## src/rtl/rv32i_types.sv

```systemverilog
`default_nettype none
// ============================================================================
// Module      : rv32i_types
// Description : Shared types for the L1-to-pmem path (line type and the
//               memory-arbiter grant state).
// Revision    : 1.0 - initial release
// ============================================================================
package rv32i_types;

   typedef logic [255:0] rv32i_line;

   typedef enum logic [1:0] {
      IDLE       = 2'd0,
      SERVE_I    = 2'd1,
      SERVE_D_RD = 2'd2,
      SERVE_D_WR = 2'd3
   } arb_state_t;

endpackage
`default_nettype wire

```

## src/rtl/cache_mem_arbiter.sv

```systemverilog
`default_nettype none
// ============================================================================
// Module      : cache_mem_arbiter
// Description : Shares the single pmem line port between the I-cache and the
//               D-cache. D has fixed priority; a saturating streak counter
//               bounds how many D grants may pass a waiting I request.
//               One transaction outstanding at a time.
// Revision    : 1.0 - initial release
// ============================================================================
module cache_mem_arbiter #(
   parameter int LINE_W       = 256,
   parameter int ADDR_W       = 32,
   parameter int MAX_D_STREAK = 4
) (
   input  logic              clk,
   input  logic              rst_n,
   input  logic              i_read,
   input  logic [ADDR_W-1:0] i_addr,
   output logic [LINE_W-1:0] i_rdata,
   output logic              i_resp,
   input  logic              d_read,
   input  logic              d_write,
   input  logic [ADDR_W-1:0] d_addr,
   input  logic [LINE_W-1:0] d_wdata,
   output logic [LINE_W-1:0] d_rdata,
   output logic              d_resp,
   output logic              pmem_read,
   output logic              pmem_write,
   output logic [ADDR_W-1:0] pmem_addr,
   output logic [LINE_W-1:0] pmem_wdata,
   input  logic [LINE_W-1:0] pmem_rdata,
   input  logic              pmem_resp
);
   import rv32i_types::*;

   localparam logic [3:0] c_max_streak = 4'(MAX_D_STREAK);

   arb_state_t state_q, state_d;
   logic [3:0] streak_q, streak_d;

   logic w_d_pend;
   logic w_i_block;

   assign w_d_pend  = d_read | d_write;
   assign w_i_block = i_read && (streak_q == c_max_streak);

   // State and streak registers with synchronous active-low reset.
   always_ff @(posedge clk) begin
      if (!rst_n) begin
         state_q  <= IDLE;
         streak_q <= 4'd0;
      end else begin
         state_q  <= state_d;
         streak_q <= streak_d;
      end
   end

   // Next-state: arbitrate in IDLE, hold a grant until pmem_resp.
   always_comb begin
      state_d  = state_q;
      streak_d = streak_q;
      unique case (state_q)
         IDLE: begin
            if (w_d_pend && !w_i_block) begin
               // d_write wins if both D strobes are (illegally) high.
               state_d = d_write ? SERVE_D_WR : SERVE_D_RD;
               if (!i_read) begin
                  streak_d = 4'd0;
               end else if (streak_q != c_max_streak) begin
                  streak_d = streak_q + 4'd1;
               end
            end else if (i_read) begin
               state_d  = SERVE_I;
               streak_d = 4'd0;
            end else begin
               streak_d = 4'd0;
            end
         end
         SERVE_I, SERVE_D_RD, SERVE_D_WR: begin
            // Always return through IDLE so the requester can drop its request.
            if (pmem_resp) begin
               state_d = IDLE;
            end
         end
         default: state_d = IDLE;
      endcase
   end

   // Output mux: strobes depend only on state; responses pass pmem_resp through.
   always_comb begin
      pmem_read  = 1'b0;
      pmem_write = 1'b0;
      pmem_addr  = '0;
      pmem_wdata = '0;
      i_resp     = 1'b0;
      d_resp     = 1'b0;
      i_rdata    = '0;
      d_rdata    = '0;
      unique case (state_q)
         SERVE_I: begin
            pmem_read = 1'b1;
            pmem_addr = i_addr;
            i_resp    = pmem_resp;
            i_rdata   = pmem_resp ? pmem_rdata : '0;
         end
         SERVE_D_RD: begin
            pmem_read = 1'b1;
            pmem_addr = d_addr;
            d_resp    = pmem_resp;
            d_rdata   = pmem_resp ? pmem_rdata : '0;
         end
         SERVE_D_WR: begin
            pmem_write = 1'b1;
            pmem_addr  = d_addr;
            pmem_wdata = d_wdata;
            d_resp     = pmem_resp;
            d_rdata    = pmem_resp ? pmem_rdata : '0;
         end
         default: begin
            pmem_read = 1'b0;
         end
      endcase
   end

endmodule
`default_nettype wire

```

## config.mk

```make
export PLATFORM = ihp-sg13g2
export DESIGN_NAME = cache_mem_arbiter
export DESIGN_NICKNAME = d
export VERILOG_FILES = /design/src/rtl/rv32i_types.sv /design/src/rtl/cache_mem_arbiter.sv
export SDC_FILE = /design/constraint.sdc
export NUM_CORES = 1
export LEC_CHECK = 0
export ABC_AREA = 1
export BUFFER_PORTS_ARGS = -buffer_cell sg13g2_buf_2
export CORE_AREA = 20 20 457 460
export CTS_BUF_LIST = sg13g2_buf_16
export DETAILED_ROUTE_END_ITERATION = 7
export DIE_AREA = 0 0 477 480
export PLACE_DENSITY = 0.3
export SKIP_CTS_REPAIR_TIMING = 1
export SYNTH_ARGS = -nofsm -noshare
export SYNTH_HDL_FRONTEND = slang
export SYNTH_SLANG_ARGS = --single-unit
```

## constraint.sdc

```tcl
create_clock -name clk -period 1.1 [get_ports clk]
set_input_delay 0.22 -clock clk [delete_from_list [all_inputs] [get_ports clk]]
set_output_delay 0.22 -clock clk [all_outputs]
set_load 0.005 [all_outputs]
```

==> out/results.tsv, run 1 <==
metric	value	unit
fin_skew	0.0002516	ns
core	189900	sq um
via_per_inst	5.013	
setup_tns	-160.92	ns
p_leak	10.28	uW
tightest_slew	0.2323	ns
setup_viol	797	
post-route-period-util	134.3	%
post_synth_mux_area_share	0	%
fin_crit	1.477	ns
clock.fmax	0.6770	GHz
synth-compound-area-share	3.253	%
cp-start-kind	register	
worstHoldPathType	primary input to register	
ir_worst_vdd	0.006324	V
drive_gt1_share	61.60	%
synthXorXnorAreaFrac	0.5948	%
grt_max_degree	9	
ys_seq_elements	6	
grt_first_pass_wirelength	224.2	mm
slew_headroom	90.74	%
hold_violations	0	
min_path_cells	3	
fin_ws	-0.3771	ns
ios	1386	
ys_types	18	
yosysWarnings	1	
syn2layout_area_growth	177.3	%
htreeDepth	1	
fin_total_pwr	5503	uW
outcome	complete, but fails checks	
reg2reg_to	streak_q[3]	
clk_pin_slew	0.02	ns
n_tap_cell	0	
grt_pass1_vias	14531	
r2r_slack	0.10	ns
ys_seq_area_share	3.011	%
avgSynthCellArea	7.710	sq um
r2r-start	state_q[1]	
drv_slew	0	
grt_antenna_before_repair	39	
fp.dieH	480	microns
gp_congestion	0.8829	
hpwlAfterDp	184.2	mm
drt_wl_total	192.1	mm
rsz0062_at_grt	true	
cts.sinks	6	
min_to	state_q[0]	
synth_comb_area_leader	simple AND/OR/NAND/NOR gates	
syn_area	9761	sq um
synthSimpleGateAreaFrac	66.86	%
drtPass1Iterations	5	
dr.first_iter.drc_count	945	
multi_input_area	7508	sq um
fill_cells	14782	
power_density	203.3	nW/um^2
crit_start	state_q[0]	
fin_nets	3386	
mostFrequentLayoutCells	buf_2 (1390), nor2_1 (370), inv_1 (295)	
portBuffers	1385	
cp-end-kind	primary output	
holdWs	0.2696	ns
worst_ep_required_time	0.88	ns
path_class	register to primary output	
vias	14111	
start_util	5.141	%
cts_buffers	3	
drc	0	
wl_per_cell	68.24	microns
final_common_cell	buf_2	
die_area	229000	sq um
insertion_delay	0.12	ns
grt_overflow	0	
dieWidth	477	microns
path_max_fanout	8	
arrival	1.26	ns
syn_inst	1266	
drv_fanout	0	
dp_slack	-0.5339	ns
cts_tree	built	
cts_buffer_depth	2	
min_from	rst_n	
maxCapViolCount	0	
violations	setup timing	
ff_latch_area	295.7	sq um
rows	115	
final_core_utilization	14.25	%
rr_worst_depth	8	
cts_root_buffer	buf_16	
track_usage	10.27	%
ant_nets	0	
[cells in the mapped netlist (all sizes together)]
| cell type | number | area (sq um) |
|---|---|---|
| nand2 | 40 | 290.3 |
| dfrbpq | 6 | 293.9 |
| buf | 94 | 927.2 |
| a21oi | 3 | 27.22 |
| nor2 | 524 | 3850 |
| nand3 | 4 | 36.29 |
| inv | 299 | 1631 |
| nor2b | 257 | 2332 |
| tiehi | 1 | 7.258 |
| xnor2 | 3 | 43.55 |
| nand2b | 2 | 18.14 |
| xor2 | 1 | 14.52 |
| o21ai | 32 | 290.3 |
[power breakdown]
part           total, uW  switching, uW  internal (uW)
Combinational       4680           2370           2310
Sequential           327           7.90            319
Clock                495           89.6            395
Total               5500           2470           3020
[per-stage QoR]
step                instance area [sq um]  instances
floorplan                            9798       1271
global placement                    23740       2770
detailed placement                  23740       2770
CTS                                 23870       2773
global route                        27060       2814
finish                              27070       2815
[area by class of cell]
cell class | instances | area share [%]
diodes | 13 | 0.2614
inverters | 299 | 6.053
repair buffers | 1622 | 64.19
flip-flops and latches | 6 | 1.093
tie cells | 6 | 0.1609
clock buffers | 3 | 0.5028
multi-input cells | 866 | 27.74
[state kept, by name, summed over array words and instances (netlist names)]
| register | count |
|---|---|
| streak_q | 4 |
| state_q | 2 |
[per-layer routing]
layer / share of wire, % / global-route usage [%] / routed length (microns)
Metal2: 49 / 22.85 / 94330
Metal3: 44 / 16.42 / 85280
Metal4: 6.3 / 2.595 / 12100
Metal5: 0.21 / 0.06313 / 395
[logic make-up (layout without fill, tap and decap cells)]
kind of cell           after synthesis  count (layout)
AND/OR/NAND/NOR                    827             827
buffers and inverters              393            1924
AO/OA/AOI/OAI                       35              35
flip-flops                           6               6
XOR/XNOR                             4               4
other                                1              19
[worst max-delay path, stage by stage (launching register included)]
cell and delay [ns]:
dfrbpq_1 0.18, buf_1 0.14, nand2_2 0.11, buf_8 0.11
buf_2 0.12, buf_2 0.12, nor2b_2 0.20, buf_2 0.15
[worst max-delay path by stage]
stage | endpoint | slack [ns] | cells after the start
detailed placement | i_rdata[6] | -0.53 | 9
global route | i_rdata[6] | -0.46 | 10
CTS | i_rdata[6] | -0.62 | 10
finish | pmem_wdata[231] | -0.38 | 7
global placement | i_rdata[6] | -0.52 | 9
floorplan | i_rdata[182] | 0.1 | 9
No activity file was read; power rests on OpenSTA's default activity.
==> run 2, diff against run 1 <==
--- a/config.mk
+++ b/config.mk
@@ -7,10 +7,11 @@
 export LEC_CHECK = 0
 export ABC_AREA = 1
 export BUFFER_PORTS_ARGS = -buffer_cell sg13g2_buf_2
-export CORE_AREA = 20 20 457 460
+export CORE_AREA = 20 20 454 457
 export CTS_BUF_LIST = sg13g2_buf_16
+export CTS_CLUSTER_DIAMETER = 200
 export DETAILED_ROUTE_END_ITERATION = 7
-export DIE_AREA = 0 0 477 480
+export DIE_AREA = 0 0 474 477
 export PLACE_DENSITY = 0.3
 export SKIP_CTS_REPAIR_TIMING = 1
 export SYNTH_ARGS = -nofsm -noshare
==> constraint.sdc (replaced) <==
create_clock -name clk -period 1.85 [get_ports clk]
set_input_delay 0.37 -clock clk [delete_from_list [all_inputs] [get_ports clk]]
set_output_delay 0.37 -clock clk [all_outputs]
set_load 0.005 [all_outputs]
==> run 2 against run 1 <==
Via count decreased by 1.5%; combinational power shrank 52%; setup slack improved by 0.51 ns; largest power group unchanged; clock skew grew 0.00063 ns; the run now ends clean; worst hold slack better by 0.054 ns; register-to-register slack improved by 0.74 ns.
==> out/results.tsv, run 2 (synthesis results as in run 1) <==
metric	value	unit
outcome	completed	
fin_crit	1.714	ns
slew_headroom	88.44	%
dp_slack	-0.005290	ns
grt_overflow	0	
path_max_fanout	8	
drv_fanout	0	
hold_violations	0	
start_util	5.226	%
portBuffers	1385	
rows	114	
final_common_cell	buf_2	
comb_power_share	82.1	%
syn2layout_area_growth	136.9	%
wl_per_cell	70.38	microns
final_core_utilization	12.38	%
wl_metal2	95.21	mm
worst_ep_required_time	1.48	ns
crit_start	state_q[0]	
drt_wl_total	192.8	mm
p_seq_share	7.0	%
fin_skew	0.0008783	ns
grt_first_pass_wirelength	224.2	mm
final_area	23130	sq um
power_density	119.0	nW/um^2
gp_congestion	0.7804	
reg_top3	streak_q (4), state_q (2)	
dr.first_iter.drc_count	991	
fin_nets	3312	
n_tap_cell	0	
clk_pin_slew	0.02	ns
fin_ws	0.1355	ns
setup_viol	0	
track_usage	10.47	%
power_switching	1348	uW
min_path_cells	2	
path_buf_inv	5	
ant_nets	0	
crit_chain	buf_1 -> nand2_1 -> buf_8 -> buf_1 -> buf_1 -> nor2b_1 -> buf_2	
drtPass1Iterations	4	
metal3_length	84.16	mm
hpwlAfterDp	185.1	mm
drc	0	
grt_antenna_before_repair	50	
fin_total_pwr	2753	uW
fill_cells	14742	
critPathMaxStageDelay	0.18	ns
mostFrequentLayoutCells	buf_2 (1409), nor2_1 (509), inv_1 (297)	
cts.sinks	6	
path_class	register to primary output	
cts_buffers	3	
cts_tree	built	
drive_gt1_share	53.23	%
fp.dieH	477	microns
cts_buffer_depth	2	
maxCapViolCount	0	
place_inst	2724	
wl_metal4	11.98	mm
rsz0062_at_grt	false	
tightest_slew	0.2898	ns
final_cells	2740	
crit_slowest_cell	nor2b_1	
largest_reg_flops	4	
worstSetupPathDepth	7	
vias	13895	
clock.fmax	0.5833	GHz
top_layer	Metal5	
cpMostUsedCell	buf_1	
clkPwrFrac	10.8	%
htreeDepth	1	
min_from	streak_q[3]	
cts_root_buffer	buf_16	
p_int	1395	uW
core	186800	sq um
post-route-period-util	92.68	%
cp-end-kind	primary output	
grt_pass1_vias	14064	
insertion_delay	0.12	ns
die_area	226100	sq um
dieWidth	474	microns
largest-register	streak_q	
ir_worst_vdd	0.001842	V
grt_max_degree	9	
p_leak	10.24	uW
p_sw_share	48.96	%
drv_slew	0	
arrival	1.34	ns
via_per_inst	5.071	
rr_worst_depth	7	
ios	1386	
path_delay_family	buffers and inverters	
worstHoldPathType	register to register	
cp-start-kind	register	
post_dp_cell_area	22890	sq um
r2r-start	state_q[1]	
[run 2: cell types whose count changed in the layout (fill, tap and decap cells not counted), moves of 8 or more]
cell / change
nand2_1: +8
nor2_2: -139
nand2_2: -8
buf_16: -45
nor2b_1: +17
buf_2: +19
nor2_1: +139
nor2b_2: -17
buf_4: -23
buf_8: -58
buf_1: +33
[run 2: path summary, 6_finish.rpt]
check / to / slack, ns
worst max-delay path: pmem_wdata[240] / 0.14
worst min-delay path: streak_q[3] / 0.32
worst max register to register: state_q[1] / 0.84
worst min register to register: streak_q[3] / 0.32
[run 2: final cells by class]
| cell class | instances | area (sq um) | area share, % |
|---|---|---|---|
| Multi-Input combinational cell | 866 | 6913 | 29.89 |
| Antenna cell | 12 | 65.32 | 0.2824 |
| Sequential cell | 6 | 293.9 | 1.271 |
| Clock buffer | 3 | 136.1 | 0.5884 |
| Timing Repair Buffer | 1548 | 14040 | 60.71 |
| Inverter | 299 | 1635 | 7.068 |
| Tie cell | 6 | 43.55 | 0.1883 |
[run 2: power groups by stage]
stage / Combinational (uW) / Clock, uW / Sequential (uW)
final: 2260 / 298 / 193
after global placement: 2310 / 0 / 194
after floorplan: 646 / 0 / 193
after CTS: 2300 / 290 / 193
after global routing: 2460 / 299 / 194
after detailed placement: 2290 / 0 / 195
[run 2: worst reg2reg max path, stage delays in order, from the launching register on]
cell and delay, ns:
dfrbpq_1 0.17, buf_2 0.12, nand2_2 0.07, buf_4 0.11, buf_8 0.09, buf_2 0.15
nand3_1 0.10, a21oi_1 0.06
[run 2: through the flow]
stage               hold WS [ns]  setup TNS [ns]
finish                    0.3232               0
global route              0.3607               0
CTS                       0.3275         -0.9725
detailed placement        0.3177       -0.005290
global placement          0.3211         -0.6252
floorplan                 0.3043               0
[run 2: layer usage]
metal	global-route usage [%]	vias up
Metal4	2.508	82
Metal3	16.23	517
Metal5	0.3288	-
Metal2	23.64	6900
Metal1	-	6396
==> run 3, diff against run 2 <==
--- a/config.mk
+++ b/config.mk
@@ -6,7 +6,7 @@
 export NUM_CORES = 1
 export LEC_CHECK = 0
 export ABC_AREA = 1
-export BUFFER_PORTS_ARGS = -buffer_cell sg13g2_buf_2
+export BUFFER_PORTS_ARGS = -buffer_cell sg13g2_buf_1
 export CORE_AREA = 20 20 454 457
 export CTS_BUF_LIST = sg13g2_buf_16
 export CTS_CLUSTER_DIAMETER = 200
==> run 3 against run 2 <==
Core utilization fell by 0.83 points; cell area decreased by 6.7%; critical path depth increased by 2; first-iteration DRC count is 2.3% higher; non-clock buffer count increased by 4; worst hold slack better by 0.0018 ns; sequential share of layout area up 0.091 points; critical path type is now primary input to primary output; largest cell class unchanged.
==> out/results.tsv, run 3 (synthesis results as in run 1) <==
metric	value	unit
power_density	117.3	nW/um^2
drv_slew	0	
fin_crit	1.690	ns
clock.fmax	0.5916	GHz
vias	14036	
drv_fanout	0	
slew_headroom	86.21	%
path_max_fanout	8	
cts.sinks	6	
gp_congestion	0.8569	
fill_cells	14768	
min_to	streak_q[3]	
p_leak	10.28	uW
ios	1386	
die_area	226100	sq um
dieWidth	474	microns
outcome	completed	
grt_overflow	0	
ant_nets	0	
wl_per_cell	68.34	microns
syn2layout_area_growth	121.1	%
final_cells	2755	
fp.dieH	477	microns
cts_buffers	3	
grt_pass1_vias	13949	
htreeDepth	1	
hold_violations	0	
portBuffers	1385	
worst_ep_required_time	1.48	ns
cts_buffer_depth	2	
mostFrequentLayoutCells	buf_1 (1450), nor2_1 (510), inv_1 (297)	
cts_tree	built	
r2r_slack	0.95	ns
grt_max_degree	9	
reg2reg_to	streak_q[3]	
fin_nets	3316	
maxCapViolCount	0	
min_from	streak_q[3]	
final_common_cell	buf_1	
clk_pin_slew	0.02	ns
n_tap_cell	0	
drtPass1Iterations	5	
r2r-start	state_q[1]	
start_util	5.226	%
fin_total_pwr	2532	uW
worstHoldPathType	register to register	
place_inst	2729	
core	186800	sq um
setup_viol	0	
largest-register	streak_q	
cts_root_buffer	buf_16	
fin_skew	0.0003756	ns
post-route-period-util	91.37	%
ir_worst_vdd	0.001255	V
fin_ws	0.1597	ns
drt_wl_total	188.3	mm
insertion_delay	0.12	ns
final_core_utilization	11.55	%
grt_first_pass_wirelength	221.1	mm
rr_worst_depth	5	
via_per_inst	5.095	
path_class	primary input to primary output	
arrival	1.32	ns
min_path_cells	2	
drc	0	
track_usage	10.30	%
cp-end-kind	primary output	
largest_reg_flops	4	
hpwlAfterDp	181.7	mm
grt_antenna_before_repair	83	
rsz0062_at_grt	false	
rows	114	
reg_top3	streak_q (4), state_q (2)	
dp_slack	-0.08494	ns
dr.first_iter.drc_count	1014	
tightest_slew	0.3458	ns
cp-start-kind	primary input	
drive_gt1_share	4.466	%
[run 3: changes by cell type in the layout (fill, tap and decap cells not counted)]
| cell | delta |
|---|---|
| nor2_2 | -1 |
| buf_2 | -1380 |
| buf_16 | +1 |
| inv_2 | +1 |
| buf_1 | +1333 |
| nor2_1 | +1 |
| inv_4 | -1 |
| buf_4 | -2 |
| antennanp | +11 |
| buf_8 | +52 |
[run 3: worst max path at each step]
stage	start	endpoint	slack (ns)
2_1_floorplan	pmem_resp	d_rdata[236]	0.67
3_3_place_gp	pmem_resp	d_rdata[24]	-0.12
3_5_place_dp	pmem_resp	d_rdata[24]	-0.08
4_1_cts	pmem_resp	d_rdata[24]	-0.09
5_1_grt	pmem_resp	i_rdata[206]	0.008
6_report	pmem_resp	d_rdata[142]	0.16
[run 3: power breakdown]
group / internal [uW] / switching (uW)
registers: 189 / 10.1
clock network: 235 / 53.3
logic: 778 / 1260
total: 1200 / 1320
[run 3: worst max-delay path: stages]
cell and delay [ns]:
buf_2 0.11, nand2_2 0.11, buf_4 0.15, buf_8 0.11, buf_1 0.07, buf_1 0.15
buf_1 0.10, nor2_1 0.05, buf_1 0.09
[run 3: area by class of cell]
cell class	instances	area [sq um]	share of cell area [%]
repair buffers	1552	12440	57.65
inverters	299	1631	7.559
clock buffers	3	136.1	0.6306
diodes	23	125.2	0.5802
flip-flops and latches	6	293.9	1.362
multi-input cells	866	6909	32.02
tie cells	6	43.55	0.2018
[run 3: layer usage]
metal / wire length (microns) / GRT usage (%) / part of all wire, %
Metal5: 1373 / 0.1892 / 0.73
Metal4: 14720 / 3.156 / 7.8
Metal3: 82320 / 16.05 / 44
Metal2: 89870 / 22.64 / 48
[run 3: metrics by stage]
| stage | hold WS (ns) | TNS, ns | instance area (sq um) |
|---|---|---|---|
| final | 0.3249 | 0 | 21580 |
| after global routing | 0.3475 | 0 | 21560 |
| after CTS | 0.3310 | -1.329 | 21440 |
| after detailed placement | 0.3255 | -1.167 | 21310 |
| after global placement | 0.3213 | -1.224 | 21300 |
| after floorplan | 0.3043 | 0 | 9798 |
